==> config.mk <==
export PLATFORM = ihp-sg13g2
export DESIGN_NAME = pipe_stage_reg
export DESIGN_NICKNAME = d
export VERILOG_FILES = /design/src/rtl/pipe_stage_reg.sv
export SDC_FILE = /design/constraint.sdc
export NUM_CORES = 1
export LEC_CHECK = 0
export ABC_AREA = 0
export BUFFER_PORTS_ARGS = -buffer_cell sg13g2_buf_4
export CAP_MARGIN = 20
export CORE_ASPECT_RATIO = 1.5
export CORE_UTILIZATION = 50
export DETAILED_ROUTE_END_ITERATION = 8
export PLACE_DENSITY = 0.86
export SLEW_MARGIN = 30
export SYNTH_ARGS = -nofsm -noshare
export SYNTH_HDL_FRONTEND = slang
export SYNTH_SLANG_ARGS = --single-unit
==> constraint.sdc <==
create_clock -name clk -period 1.9 [get_ports clk]
set_input_delay 0.38 -clock clk [delete_from_list [all_inputs] [get_ports clk]]
set_output_delay 0.38 -clock clk [all_outputs]
set_load 0.02 [all_outputs]
==> src/rtl/pipe_stage_reg.sv <==
// pipe_stage_reg: generic handshaked pipeline stage register for the 5-stage core.
// Carries a control bundle and a data bundle under valid/ready with stall,
// synchronous flush (bubble insertion) and an asynchronous active-low reset.
// Build option: define PIPE_STAGE_SKID_EN for the two-entry skid build with
// a registered in_ready. Leave it undefined for the single-register build.
module pipe_stage_reg #(
   parameter int DATA_W = 32,
   parameter int CTRL_W = 8
) (
   input  logic              clk,
   input  logic              reset,
   input  logic              flush,
   input  logic              in_valid,
   output logic              in_ready,
   input  logic [CTRL_W-1:0] in_ctrl,
   input  logic [DATA_W-1:0] in_data,
   output logic              out_valid,
   input  logic              out_ready,
   output logic [CTRL_W-1:0] out_ctrl,
   output logic [DATA_W-1:0] out_data,
   output logic [1:0]        occupancy
);

   // Main register: always the beat presented downstream.
   logic [CTRL_W-1:0] main_ctrl_reg;
   logic [DATA_W-1:0] main_data_reg;

   logic accept;
   logic fire;

   assign fire     = out_valid & out_ready;
   assign out_data = main_data_reg;

   // A bubble must look like a NOP, so control bits are gated by valid.
   // Data is left ungated and simply holds its last value.
   genvar gi;
   generate
      for (gi = 0; gi < CTRL_W; gi++) begin : g_ctrl_gate
         assign out_ctrl[gi] = main_ctrl_reg[gi] & out_valid;
      end
   endgenerate

`ifdef PIPE_STAGE_SKID_EN

   typedef enum logic [1:0] {
      ST_EMPTY = 2'd0,
      ST_ONE   = 2'd1,
      ST_TWO   = 2'd2
   } state_t;

   state_t            state_reg;
   logic              in_ready_reg;
   logic [CTRL_W-1:0] skid_ctrl_reg;
   logic [DATA_W-1:0] skid_data_reg;

   assign in_ready  = in_ready_reg;
   assign accept    = in_valid & in_ready_reg;
   assign out_valid = (state_reg != ST_EMPTY);
   assign occupancy = state_reg;

   // Skid FSM. in_ready is set alongside each state change to equal
   // (next state != TWO), so it never depends on out_ready in the same cycle.
   always_ff @(posedge clk or negedge reset) begin
      if (!reset) begin
         state_reg     <= ST_EMPTY;
         in_ready_reg  <= 1'b1;
         main_ctrl_reg <= '0;
         main_data_reg <= '0;
         skid_ctrl_reg <= '0;
         skid_data_reg <= '0;
      end else if (flush) begin
         state_reg    <= ST_EMPTY;
         in_ready_reg <= 1'b1;
      end else begin
         case (state_reg)
            ST_EMPTY: begin
               if (accept) begin
                  main_ctrl_reg <= in_ctrl;
                  main_data_reg <= in_data;
                  state_reg     <= ST_ONE;
               end
            end
            ST_ONE: begin
               if (accept && fire) begin
                  main_ctrl_reg <= in_ctrl;
                  main_data_reg <= in_data;
               end else if (accept) begin
                  skid_ctrl_reg <= in_ctrl;
                  skid_data_reg <= in_data;
                  state_reg     <= ST_TWO;
                  in_ready_reg  <= 1'b0;
               end else if (fire) begin
                  state_reg <= ST_EMPTY;
               end
            end
            ST_TWO: begin
               if (fire) begin
                  main_ctrl_reg <= skid_ctrl_reg;
                  main_data_reg <= skid_data_reg;
                  state_reg     <= ST_ONE;
                  in_ready_reg  <= 1'b1;
               end
            end
            default: begin
               state_reg    <= ST_EMPTY;
               in_ready_reg <= 1'b1;
            end
         endcase
      end
   end

`else

   logic valid_reg;

   assign out_valid = valid_reg;
   assign in_ready  = out_ready | ~valid_reg;
   assign accept    = in_valid & in_ready;
   assign occupancy = {1'b0, valid_reg};

   // Single register: load on accept, empty on a fire with nothing behind it.
   always_ff @(posedge clk or negedge reset) begin
      if (!reset) begin
         valid_reg     <= 1'b0;
         main_ctrl_reg <= '0;
         main_data_reg <= '0;
      end else if (flush) begin
         valid_reg <= 1'b0;
      end else if (accept) begin
         main_ctrl_reg <= in_ctrl;
         main_data_reg <= in_data;
         valid_reg     <= 1'b1;
      end else if (fire) begin
         valid_reg <= 1'b0;
      end
   end

`endif

endmodule

==> ihp-sg13g2_excerpts/config.mk <==
# Excerpt of ihp-sg13g2/config.mk
# A value set with ?= is a default, which the design's own settings replace.
export DONT_USE_CELLS += \
sg13g2_lgcp_1 \
sg13g2_sighold \
sg13g2_slgcp_1 \
sg13g2_dfrbp_2
export MIN_ROUTING_LAYER    ?= Metal2
export MAX_ROUTING_LAYER    ?= Metal5
==> ihp-sg13g2_excerpts/tech.lef <==
# Excerpt of ihp-sg13g2/lef/sg13g2_tech.lef
LAYER Metal1
  TYPE ROUTING ;
  DIRECTION HORIZONTAL ;
  PITCH 0.42 ;
  WIDTH 0.16 ;
END Metal1
LAYER Metal2
  TYPE ROUTING ;
  DIRECTION VERTICAL ;
  PITCH 0.48 ;
  WIDTH 0.20 ;
END Metal2
LAYER Metal3
  TYPE ROUTING ;
  DIRECTION HORIZONTAL ;
  PITCH 0.42 ;
  WIDTH 0.20 ;
END Metal3
LAYER Metal4
  TYPE ROUTING ;
  DIRECTION VERTICAL ;
  PITCH 0.48 ;
  WIDTH 0.20 ;
END Metal4
LAYER Metal5
  TYPE ROUTING ;
  DIRECTION HORIZONTAL ;
  PITCH 0.42 ;
  WIDTH 0.20 ;
END Metal5
# Excerpt of ihp-sg13g2/lef/sg13g2_stdcell.lef
SITE CoreSite
  CLASS CORE ;
  SIZE 0.48 BY 3.78 ;
END CoreSite
==> ihp-sg13g2_excerpts/setRC.tcl <==
# Excerpt of ihp-sg13g2/setRC.tcl
# kohm/um and pF/um, for estimates until the routed wires are extracted.
set_layer_rc -layer Metal2 -resistance 2.53519E-03 -capacitance 1.69121E-04
set_layer_rc -layer Metal3 -resistance 1.54329E-03 -capacitance 1.82832E-04
set_layer_rc -layer Metal4 -resistance 6.31424E-04 -capacitance 1.66454E-04
set_layer_rc -layer Metal5 -resistance 6.84051E-04 -capacitance 8.57431E-05
set_wire_rc -signal -resistance 2.07259E-03 -capacitance 1.73072E-04
set_wire_rc -clock -resistance 2.48603E-03 -capacitance 1.44812E-04
==> ihp-sg13g2_excerpts/cells.lib <==
/* Excerpt of the cell library that the flow read, with its values unchanged. It holds, for a
   selection of cell families, the type with the most instances after synthesis (run 1). Some cells
   of the worst setup path after layout (run 1) are included. Some of that path's arcs have their
   delay table, in full. The other tables are samples, cut to their first index points. Everything
   else is left out. */
/* ihp-sg13g2/lib/sg13g2_stdcell_typ_1p20V_25C.lib */
library (sg13g2_stdcell_typ_1p20V_25C) {
  delay_model : table_lookup;
  capacitive_load_unit (1,pf);
  leakage_power_unit : "1pW";
  time_unit : "1ns";
  voltage_unit : "1V";
  input_threshold_pct_fall : 50;
  input_threshold_pct_rise : 50;
  nom_temperature : 25;
  nom_voltage : 1.2;
  output_threshold_pct_fall : 50;
  output_threshold_pct_rise : 50;
  slew_lower_threshold_pct_fall : 20;
  slew_lower_threshold_pct_rise : 20;
  slew_upper_threshold_pct_fall : 80;
  slew_upper_threshold_pct_rise : 80;
  operating_conditions (sg13g2_stdcell_typ_1p20V_25C) {
    process : 1;
    temperature : 25;
    voltage : 1.2;
  }
  power_lut_template (POWER_7x7ds1) {
    variable_1 : input_transition_time;
    variable_2 : total_output_net_capacitance;
  }
  lu_table_template (TIMING_DELAY_7x7ds1) {
    variable_1 : input_net_transition;
    variable_2 : total_output_net_capacitance;
  }
  power_lut_template (passive_POWER_7x1ds1) {
    variable_1 : input_transition_time;
  }
  cell (sg13g2_and2_1) {
    area : 9.072;
    cell_leakage_power : 137.61;
    pin (X) {
      direction : "output";
      function : "(A*B)";
      timing () {
        related_pin : "A";
        timing_sense : positive_unate;
        timing_type : combinational;
        cell_rise (TIMING_DELAY_7x7ds1) {
          index_1 ("0.0186, 0.0966, 0.174, 0.3294, 0.6408, 1.263, 2.5074");
          index_2 ("0.001, 0.0234, 0.039, 0.0648, 0.108, 0.18, 0.3");
          values ( \
            "0.0662975, 0.135082, 0.178785, 0.250414, 0.370133, 0.569514, 0.901405", \
            "0.0984872, 0.168245, 0.211872, 0.283658, 0.403311, 0.603293, 0.934841", \
            "0.119611, 0.190195, 0.234048, 0.305842, 0.425474, 0.624939, 0.957404", \
            "0.149466, 0.222967, 0.266575, 0.337999, 0.457728, 0.657588, 0.989787", \
            "0.189275, 0.270038, 0.31354, 0.384691, 0.503639, 0.703789, 1.03538", \
            "0.24278, 0.336912, 0.380839, 0.4522, 0.570777, 0.769751, 1.10164", \
            "0.314294, 0.430414, 0.478318, 0.550556, 0.670703, 0.870141, 1.2022" \
          );
        }
      }
    }
    pin (A) {
      direction : "input";
      capacitance : 0.00254256;
      rise_capacitance : 0.00254437;
      fall_capacitance : 0.00254074;
    }
    pin (B) {
      direction : "input";
      capacitance : 0.00253612;
      rise_capacitance : 0.0025895;
      fall_capacitance : 0.00248274;
    }
  }
  cell (sg13g2_buf_16) {
    area : 45.36;
    cell_leakage_power : 1385.39;
    pin (X) {
      direction : "output";
      function : "A";
    }
    pin (A) {
      direction : "input";
      capacitance : 0.0170499;
      rise_capacitance : 0.0173358;
      fall_capacitance : 0.016764;
    }
  }
  cell (sg13g2_buf_4) {
    area : 14.5152;
    pin (X) {
      direction : "output";
      function : "A";
      timing () {
        related_pin : "A";
        timing_sense : positive_unate;
        timing_type : combinational;
        cell_rise (TIMING_DELAY_7x7ds1) {
          index_1 ("0.0186, 0.0966, 0.174, 0.3294, 0.6408, 1.263, 2.5074");
          index_2 ("0.001, 0.0936, 0.156, 0.2592, 0.432, 0.72, 1.2");
          values ( \
            "0.0708627, 0.146472, 0.190494, 0.262318, 0.382614, 0.582578, 0.915767", \
            "0.112562, 0.189354, 0.233147, 0.305124, 0.425221, 0.625319, 0.958699", \
            "0.142069, 0.221334, 0.264958, 0.336668, 0.456993, 0.657009, 0.989728", \
            "0.186016, 0.270647, 0.313167, 0.384914, 0.504516, 0.704125, 1.03711", \
            "0.250398, 0.343617, 0.387176, 0.458528, 0.576566, 0.774763, 1.10751", \
            "0.343592, 0.452729, 0.497676, 0.567669, 0.685707, 0.882699, 1.21466", \
            "0.476174, 0.609273, 0.659483, 0.731131, 0.84833, 1.04444, 1.3752" \
          );
        }
      }
    }
    pin (A) {
      direction : "input";
      capacitance : 0.00370215;
      rise_capacitance : 0.0038592;
      fall_capacitance : 0.00354511;
    }
  }
  cell (sg13g2_dfrbpq_1) {
    area : 48.9888;
    cell_leakage_power : 510.516;
    pin (Q) {
      direction : "output";
      function : "IQ";
    }
    pin (CLK) {
      direction : "input";
      capacitance : 0.00276968;
      rise_capacitance : 0.00296935;
      fall_capacitance : 0.00253673;
      internal_power () {
        rise_power (passive_POWER_7x1ds1) {
          index_1 ("0.0186, 0.0966, 0.174");
          values ( \
            "0.0110468, 0.0106605, 0.0106869" \
          );
        }
      }
    }
    pin (D) {
      direction : "input";
      capacitance : 0.00141962;
      rise_capacitance : 0.00140953;
      fall_capacitance : 0.00142972;
    }
    pin (RESET_B) {
      direction : "input";
      capacitance : 0.00508666;
      rise_capacitance : 0.00509659;
      fall_capacitance : 0.00507838;
    }
    ff (IQ,IQN) {
      clear : "RESET_B'";
      clocked_on : "CLK";
      next_state : "D";
    }
  }
  cell (sg13g2_mux2_1) {
    area : 18.144;
    cell_leakage_power : 246.339;
    pin (X) {
      direction : "output";
      function : "(!S*A0)+(S*A1)";
      internal_power () {
        related_pin : "S";
        rise_power (POWER_7x7ds1) {
          index_1 ("0.0186, 0.0966");
          index_2 ("0.001, 0.0234, 0.039");
          values ( \
            "0.00907677, 0.00945737, 0.00948487", \
            "0.00898543, 0.00934673, 0.00940513" \
          );
        }
      }
    }
    pin (A0) {
      direction : "input";
      capacitance : 0.00278055;
      rise_capacitance : 0.00282301;
      fall_capacitance : 0.00273808;
    }
    pin (A1) {
      direction : "input";
      capacitance : 0.00288461;
      rise_capacitance : 0.0029269;
      fall_capacitance : 0.00284232;
    }
    pin (S) {
      direction : "input";
      capacitance : 0.00505031;
      rise_capacitance : 0.00509659;
      fall_capacitance : 0.00500403;
    }
  }
  cell (sg13g2_nand2b_2) {
    area : 14.5152;
    cell_leakage_power : 207.93;
    pin (Y) {
      direction : "output";
      function : "!(!A_N*B)";
    }
    pin (A_N) {
      direction : "input";
      capacitance : 0.00219968;
      rise_capacitance : 0.00223209;
      fall_capacitance : 0.00216728;
    }
    pin (B) {
      direction : "input";
      capacitance : 0.00561566;
      rise_capacitance : 0.00570838;
      fall_capacitance : 0.00552294;
    }
  }
}
==> Use of the excerpt's cells after synthesis (run 1) <==
{ "synth_cells_by_type": {"columns": ["lib_cell", "n", "total_area_um2"], "rows": [
  ["dfrbpq_1", 41, 2008.5],
  ["mux2_1", 40, 725.8],
  ["and2_1", 9, 81.6],
  ["buf_16", 4, 181.4],
  ["nand2b_2", 1, 14.5],
  ["other types (6)", 7, 68.9],
  ["total", 102, 3080.9]
]} }

==> Slew, load and delay along the final worst setup path (run 1) <==
Extracted parasitics: loads include the wires, and delays are computed at the effective capacitance, not at the whole load.
{ "layout_launch": {"path_kind": "flip-flop to output port", "launch_clock_arrival_ns": 0.2167} }
{ "layout_path_arcs": {"columns": ["lib_cell", "pins", "edges", "input_wire_delay_ns", "in_slew_ns", "output_load_pF", "arc_delay_ns", "out_arrival_ns"], "rows": [
  ["dfrbpq_1", "CLK -> Q", "rise -> rise", 0.0000, 0.0413, 0.0262, 0.2402, 0.4568],
  ["buf_1", "A -> X", "rise -> rise", 0.0003, 0.1120, 0.0263, 0.1615, 0.6186],
  ["and2_1", "A -> X", "rise -> rise", 0.0003, 0.1136, 0.0050, 0.1156, 0.7345],
  ["buf_4", "A -> X", "rise -> rise", 0.0000, 0.0360, 0.0260, 0.1005, 0.8351]
]} }
{ "layout_capture": {"arrival_ns": 0.8355, "required_ns": 1.5200, "slack_ns": 0.6845} }

==> results of run 1 <==
==> placed cells by master, fill, tap and decap left out, drive strengths merged <==
master | synthesis | layout
a21oi | 1 | 1
and2 | 9 | 9
buf | 7 | 110
dfrbpq | 41 | 41
inv | 1 | 8
mux2 | 40 | 40
nand2b | 1 | 1
nor2b | 1 | 1
tielo | 1 | 1
==> area by class of cell <==
| cell class | instances | area, µm² |
|---|---|---|
| clock buffers | 9 | 131 |
| fillers | 243 | 1590 |
| multi-input cells | 52 | 840 |
| flip-flops and latches | 41 | 2010 |
| clock inverters | 7 | 38.1 |
| repair buffers | 101 | 1370 |
| inverters | 1 | 5.44 |
| tie cells | 1 | 7.26 |
==> per-stage QoR <==
step	instances	setup slack, ns	power (µW)
global placement	196	0.580	1800
CTS	212	0.668	2190
global route	212	0.583	2250
floorplan	102	0.859	1570
finish	212	0.684	2170
detailed placement	196	0.519	1810
==> logic make-up after synthesis <==
family	after synthesis	share of synthesized area (%)
mux	40	23.6
compound gates	1	0.294
other cells	1	0.236
flops	41	65.2
buf+inv	8	7.30
simple gates	11	3.42
==> layer usage <==
metal   track usage [%]  vias up  routed length (µm)
Metal5                0        -                   0
Metal4            0.109        0                 112
Metal2             20.6      515                4020
Metal3             9.65       18                2460
Metal1                -      596                   -
==> where the power goes <==
part           total, µW  internal, µW  switching [µW]
clock network        379           185             194
registers           1380          1330            54.3
logic                413           248             166
total               2170          1760             414
==> critical path: stages, from the launching register on <==
cell and delay, ns:
dfrbpq_1 0.24, buf_1 0.16, and2_1 0.12, buf_4 0.10
==> path summary, 6_finish.rpt <==
path / start / end / slack [ns] / depth (start not counted)
worst max-delay path: out_valid / out_ctrl[3] / 0.68 / 3
worst min-delay path: flush / out_valid / 0.30 / 2
worst max register to register: out_valid / out_data[4] / 0.79 / 5
worst min register to register: out_data[3] / out_data[3] / 0.32 / 1
max in group asynchronous: reset / out_data[20] / 1.03 / 3
min in group asynchronous: reset / out_data[8] / 0.35 / 1
==> impl_metrics.ini, run 1 <==
[status]
status = finished, final reports clean

[detailed_routing]
first_pass_iters = 4
drc = 0
routed_wl_mm = 6.59
drtIter0Drc = 73
post_drt_via_cell_ratio = 5.33
num_vias = 1129
drtAntennaViolNets = 0
wire_per_inst_um = 31.1

[die]
num_io_pins = 89
fp.dieH_um = 131
die-area_um2 = 13000
fp-row-count = 25
start_util_pct = 51.5
coreArea_um2 = 5990
die_x_um = 99.1
tapCellCount = 0

[flow_run]
timing.max_cap.violations = 0

[synth]
ys_ff_latch = 41
ys_warn_count = 1
synth.avg_cell_area_um2 = 30.2
synth_area_leaders = dfrbpq_1, mux2_1, buf_16
synth_nets = 147
synth_top_area_share_pct = 65.2
syn_inst = 102
yosys-top-cells-count = dfrbpq_1, mux2_1, and2_1
synthDistinctLibCells = 11
synth-seq-area-share_pct = 65.2
synth-main-ff-cell = dfrbpq_1
synth_top_cell_by_area = dfrbpq_1
yosysMostFrequentCell = dfrbpq_1
syn-cell-area_um2 = 3080

[sta]
finalSetupTns_ns = 0
tightest_slew_ns = 0.231
max_slew_margin_pct = 90.8
min_period_ns = 1.22
fin_worst_skew_ns = 0.00438
drv_fanout = 0
fmax_mhz = 823
period_share_pct = 64.0
setup_viol = 0
rsz0062_at_grt = no
hold_violations = 0
drv_slew = 0
timing.hold.ws_ns = 0.296

[layout]
final_net_count = 252
final_layout_size_suffix_gt1_share_pct = 46.7
fin_util_pct = 73.5
final_area_um2 = 4400
largest_reg_flops = 32
antenna_cells = 0
area_growth_pct = 42.8

[cts]
cts_resized = 0
cts_made_buffers = 9
ctsHoldBuffers = 0
clk_pin_slew_ns = 0.04
htree_levels = 3
max-clock-path-buffers = 2
clockRootBuffer = buf_4
cts_sinks = 41
postCtsSetupRepairBufs = 0
cts_tree = built
worstSkewPairLatency_ns = 0.22

[place]
portBuffers = 87
hpwl_mm = 5.66
place_area_um2 = 4230
gp_congestion = 0.572

[critical_path]
path_class = flop to primary output
critPathArrivalTime_ns = 0.84
cp.required_ns = 1.52
critPathLaunchType = flop
cp_max_fo = 6
crit_path_end_kind = primary output

[global_route]
antenna_found_initial = 0
first_global_vias = 1223
grt_pass1_wl_mm = 9.69
grt_max_degree = 9
grt-ovfl-total = 0
grt_use_total_pct = 7.31

[power_and_ir_drop]
p_leak_uw = 0.144
peakVddDrop_mv = 5.77
powerDensity_nw_per_um2 = 494

[min_path]
hold_class = primary input to flop
(Power assumes the default switching activity.)
==> run 2, diff against run 1 <==
--- a/config.mk
+++ b/config.mk
@@ -9,9 +9,9 @@
 export BUFFER_PORTS_ARGS = -buffer_cell sg13g2_buf_4
 export CAP_MARGIN = 20
 export CORE_ASPECT_RATIO = 1.5
-export CORE_UTILIZATION = 50
+export CORE_UTILIZATION = 42
 export DETAILED_ROUTE_END_ITERATION = 8
-export PLACE_DENSITY = 0.86
+export PLACE_DENSITY = 0.77
 export SLEW_MARGIN = 30
 export SYNTH_ARGS = -nofsm -noshare
 export SYNTH_HDL_FRONTEND = slang
==> constraint.sdc (replaced) <==
create_clock -name clk -period 1.05 [get_ports clk]
set_input_delay 0.21 -clock clk [delete_from_list [all_inputs] [get_ports clk]]
set_output_delay 0.21 -clock clk [all_outputs]
set_load 0.02 [all_outputs]
==> run 2 against run 1 <==
  * Total power increased by 81%
  * Routed wire length fell by 4.2%
  * Core utilization shrank 10 points
  * Worst setup slack worse by 0.61 ns
  * Count of clock-buffer cells in the layout unchanged
  * Largest cell class unchanged
==> impl_metrics.ini, run 2 (synthesis results as in run 1) <==
[global_route]
grt_use_total_pct = 6.29
grt_max_degree = 9
grt-ovfl-total = 0
antenna_found_initial = 0
grt_pass1_wl_mm = 9.32
first_global_vias = 1237

[die]
num_io_pins = 89
tapCellCount = 0
fp.dieH_um = 140
fp-row-count = 27
die-area_um2 = 14700
die_x_um = 105
start_util_pct = 43.4
coreArea_um2 = 7100

[critical_path]
critPathArrivalTime_ns = 0.76
cp_max_fo = 7
critPathLaunchType = flop
crit_path_end_kind = primary output
cp.required_ns = 0.84
path_class = flop to primary output

[detailed_routing]
drc = 0
wl_metal2_mm = 3.65
post_drt_via_cell_ratio = 5.15
wire_per_inst_um = 29.9
wl_metal3_mm = 2.66
routed_wl_mm = 6.31
num_vias = 1087
drtAntennaViolNets = 0
wl_metal4_um = 0
first_pass_iters = 3
drtIter0Drc = 65

[power_and_ir_drop]
p_comb_share_pct = 19.4
powerDensity_nw_per_um2 = 879
p_leak_uw = 0.204
pwr-share-clk_pct = 17.3
p_sw_uw = 738
seq_power_share_pct = 63.3
intPower_uw = 3200
swShare_pct = 18.7
peakVddDrop_mv = 7.31

[sta]
timing.hold.ws_ns = 0.112
drv_slew = 0
max_slew_margin_pct = 91.3
finalSetupTns_ns = 0
setup_viol = 0
drv_fanout = 0
tightest_slew_ns = 0.219
period_share_pct = 92.6
min_period_ns = 0.972
rsz0062_at_grt = no
hold_violations = 0
fmax_mhz = 1030
fin_worst_skew_ns = 0.00165

[place]
gp_congestion = 0.576
hpwl_mm = 5.41
place_area_um2 = 4310
portBuffers = 87
place_inst = 195

[flow_run]
timing.max_cap.violations = 0

[layout]
final_layout_size_suffix_gt1_share_pct = 50.7
fin_util_pct = 63.1
area_growth_pct = 45.5
largest_reg_flops = 32
finalNonFillerCells = 211
final_area_um2 = 4480
antenna_cells = 0
final_cell_mix = buf_4, mux2_1, dfrbpq_1, and2_1, inv_1
final_common_cell = buf_4
final_net_count = 251

[cts]
cts_tree = built
cts_sinks = 41
max-clock-path-buffers = 2
htree_levels = 3
clockRootBuffer = buf_4
clk_pin_slew_ns = 0.04
postCtsSetupRepairBufs = 0
cts_made_buffers = 9
worstSkewPairLatency_ns = 0.22

[min_path]
hold_class = primary input to flop

[status]
status = finished, final reports clean
-- run 2: layout make-up --
cell class | instances | area (µm²)
Clock inverter | 7 | 38.1
Clock buffer | 9 | 131
Sequential cell | 41 | 2010
Inverter | 1 | 5.44
Tie cell | 1 | 7.26
Multi-Input combinational cell | 52 | 840
Timing Repair Buffer | 100 | 1450
Fill cell | 348 | 2620
-- run 2: metrics by stage --
stage	setup WS, ns	total power (µW)
final	0.0779	3940
after global routing	0.00459	4090
after CTS	0.0507	3980
after detailed placement	0.00990	3290
after global placement	0.0337	3270
after floorplan	0.0926	2850
-- run 2: worst paths after layout --
kind / from / to / slack (ns) / depth (start not counted)
max: out_valid / out_ctrl[0] / 0.08 / 3
min: flush / out_valid / 0.11 / 2
max reg2reg: out_valid / main_ctrl_reg[3] / 0.13 / 5
min reg2reg: main_ctrl_reg[0] / main_ctrl_reg[0] / 0.32 / 1
max in group asynchronous: reset / out_data[30] / 0.56 / 2
min in group asynchronous: reset / out_data[7] / 0.20 / 1
-- run 2: worst max-delay path: stages (launching register included) --
cell	delay (ns)
dfrbpq_2	0.23
buf_4	0.12
and2_1	0.09
buf_4	0.10
-- run 2: what timing repair did --
action	in CTS	in global routing
endpoints found under the setup margin	1	3
pin swaps	0	0
hold endpoints to repair	0	0
gates resized for setup	1	1
hold buffers	0	0
-- run 2: metal layers --
metal / part of all wire [%] / vias up / global-route usage [%]
Metal5: 0 / - / 0
Metal4: 0 / 0 / 0
Metal3: 42 / 0 / 9.53
Metal2: 58 / 490 / 16.4
Metal1: - / 597 / -
-- run 2: power by group through the flow --
stage               Sequential (µW)  Combinational (µW)  Clock (µW)
CTS                            2500                 775         702
floorplan                      2610                 240           0
detailed placement             2520                 773           0
global route                   2520                 809         759
finish                         2490                 764         682
global placement               2510                 762           0
==> run 3, diff against run 2 <==
--- a/config.mk
+++ b/config.mk
@@ -9,9 +9,10 @@
 export BUFFER_PORTS_ARGS = -buffer_cell sg13g2_buf_4
 export CAP_MARGIN = 20
 export CORE_ASPECT_RATIO = 1.5
-export CORE_UTILIZATION = 42
+export CORE_UTILIZATION = 43
+export CTS_BUF_LIST = sg13g2_buf_4 sg13g2_buf_8
 export DETAILED_ROUTE_END_ITERATION = 8
-export PLACE_DENSITY = 0.77
+export PLACE_DENSITY = 0.78
 export SLEW_MARGIN = 30
 export SYNTH_ARGS = -nofsm -noshare
 export SYNTH_HDL_FRONTEND = slang
==> run 3 against run 2 <==
  * Design area up 1.3%
  * Maximum frequency up 2.7%
  * Worst hold slack hardly changed
  * Largest power group unchanged
  * Highest routed layer is now Metal4
==> impl_metrics.ini, run 3 (synthesis results as in run 1) <==
[status]
status = finished, final reports clean

[critical_path]
r2r_start = out_valid
r2r_slack_ns = 0.17
cp_max_fo = 8
crit_path_start = out_valid
path_class = flop to primary output
timing.rr.end = out_data[10]
critPathArrivalTime_ns = 0.74
crit_path_end_kind = primary output
cp.required_ns = 0.84
r2r_cells = 5
critPathLaunchType = flop

[detailed_routing]
routed_wl_mm = 6.52
wire_per_inst_um = 30.6
post_drt_via_cell_ratio = 5.16
routed.top_layer = Metal4
num_vias = 1100
drtIter0Drc = 62
drc = 0
wl_metal4_um = 10
first_pass_iters = 3
drtAntennaViolNets = 0
wl_metal2_mm = 4.01
wl_metal3_mm = 2.50

[sta]
fmax_mhz = 1060
period_share_pct = 90.1
rsz0062_at_grt = no
hold_violations = 0
min_period_ns = 0.946
setup_viol = 0
max_slew_margin_pct = 91.6
drv_slew = 0
fin_worst_skew_ns = 0.00159
finalSetupTns_ns = 0
drv_fanout = 0
tightest_slew_ns = 0.212

[min_path]
holdPathStages = 2
min_from = flush
hold_end = out_valid
hold_class = primary input to flop

[die]
fp-row-count = 27
num_io_pins = 89
start_util_pct = 44.0
tapCellCount = 0
coreArea_um2 = 7010
die-area_um2 = 14400
die_x_um = 104
fp.dieH_um = 139

[cts]
clockRootBuffer = buf_4
cts_sinks = 41
htree_levels = 3
worstSkewPairLatency_ns = 0.23
ctsHoldBuffers = 0
clk_pin_slew_ns = 0.04
max-clock-path-buffers = 2
cts_made_buffers = 9
postCtsSetupRepairBufs = 0
cts_tree = built

[global_route]
first_global_vias = 1243
grt_max_degree = 9
antenna_found_initial = 0
grt-ovfl-total = 0
grt_use_total_pct = 6.64
grt_pass1_wl_mm = 9.73

[layout]
final_net_count = 253
final_cell_mix = buf_4, mux2_1, dfrbpq_1, and2_1, inv_1
finalNonFillerCells = 213
largest_reg_flops = 32
antenna_cells = 0
final_layout_size_suffix_gt1_share_pct = 50.2
area_growth_pct = 47.3
final_common_cell = buf_4

[place]
portBuffers = 87
place_inst = 197
hpwl_mm = 5.57
gp_congestion = 0.537

[flow_run]
timing.max_cap.violations = 0

[power_and_ir_drop]
peakVddDrop_mv = 4.46
p_leak_uw = 0.201
powerDensity_nw_per_um2 = 873
run 3: changes by cell type in the layout (fill, tap and decap cells not counted), sizes merged:
cell / before / now
buf: 109 / 111
run 3: worst max-delay path by stage:
stage	endpoint	slack (ns)	depth (start not counted)
2_1_floorplan	main_ctrl_reg[0]	0.09	5
4_1_cts	out_ctrl[6]	0.04	3
3_5_place_dp	out_data[14]	0.03	6
3_3_place_gp	out_data[2]	0.04	6
6_report	out_ctrl[6]	0.10	3
5_1_grt	out_ctrl[6]	0.04	3
run 3: final cells by class:
| type | count | area, µm² |
|---|---|---|
| tie cells | 1 | 7.26 |
| multi-input cells | 52 | 840 |
| flip-flops and latches | 41 | 2010 |
| inverters | 1 | 5.44 |
| clock buffers | 9 | 131 |
| clock inverters | 7 | 38.1 |
| fillers | 321 | 2470 |
| repair buffers | 102 | 1510 |
run 3: report_power, final:
part / switching [µW] / internal [µW] / total [µW]
clock: 349 / 334 / 683
combinational: 304 / 475 / 779
sequential: 99.1 / 2400 / 2500
run 3: stage by stage:
step	hold slack [ns]	utilization, %	cell area [µm²]	power (µW)	setup WS (ns)
floorplan	0.263	-	3080	2850	0.0926
global placement	0.309	62.3	4360	3280	0.0446
detailed placement	0.311	62.3	4360	3310	0.0272
CTS	0.107	64.7	4530	3990	0.0423
global route	0.0920	64.8	4540	4120	0.0412
finish	0.112	64.8	4540	3960	0.104
run 3: repair_timing:
item                                    in CTS  in global routing
gates resized for setup                      1                  2
gates cloned                                 0                  0
endpoints found under the setup margin       2                  7
run 3: critical path: stages (launching register included):
cell and delay, ns:
dfrbpq_2 0.21, buf_4 0.11, and2_1 0.09, buf_4 0.10
run 3: per-layer routing:
metal	global-route usage (%)	up-vias
Metal1	-	601
Metal2	19.2	495
Metal3	8.61	4
Metal4	0	0
Metal5	0	-
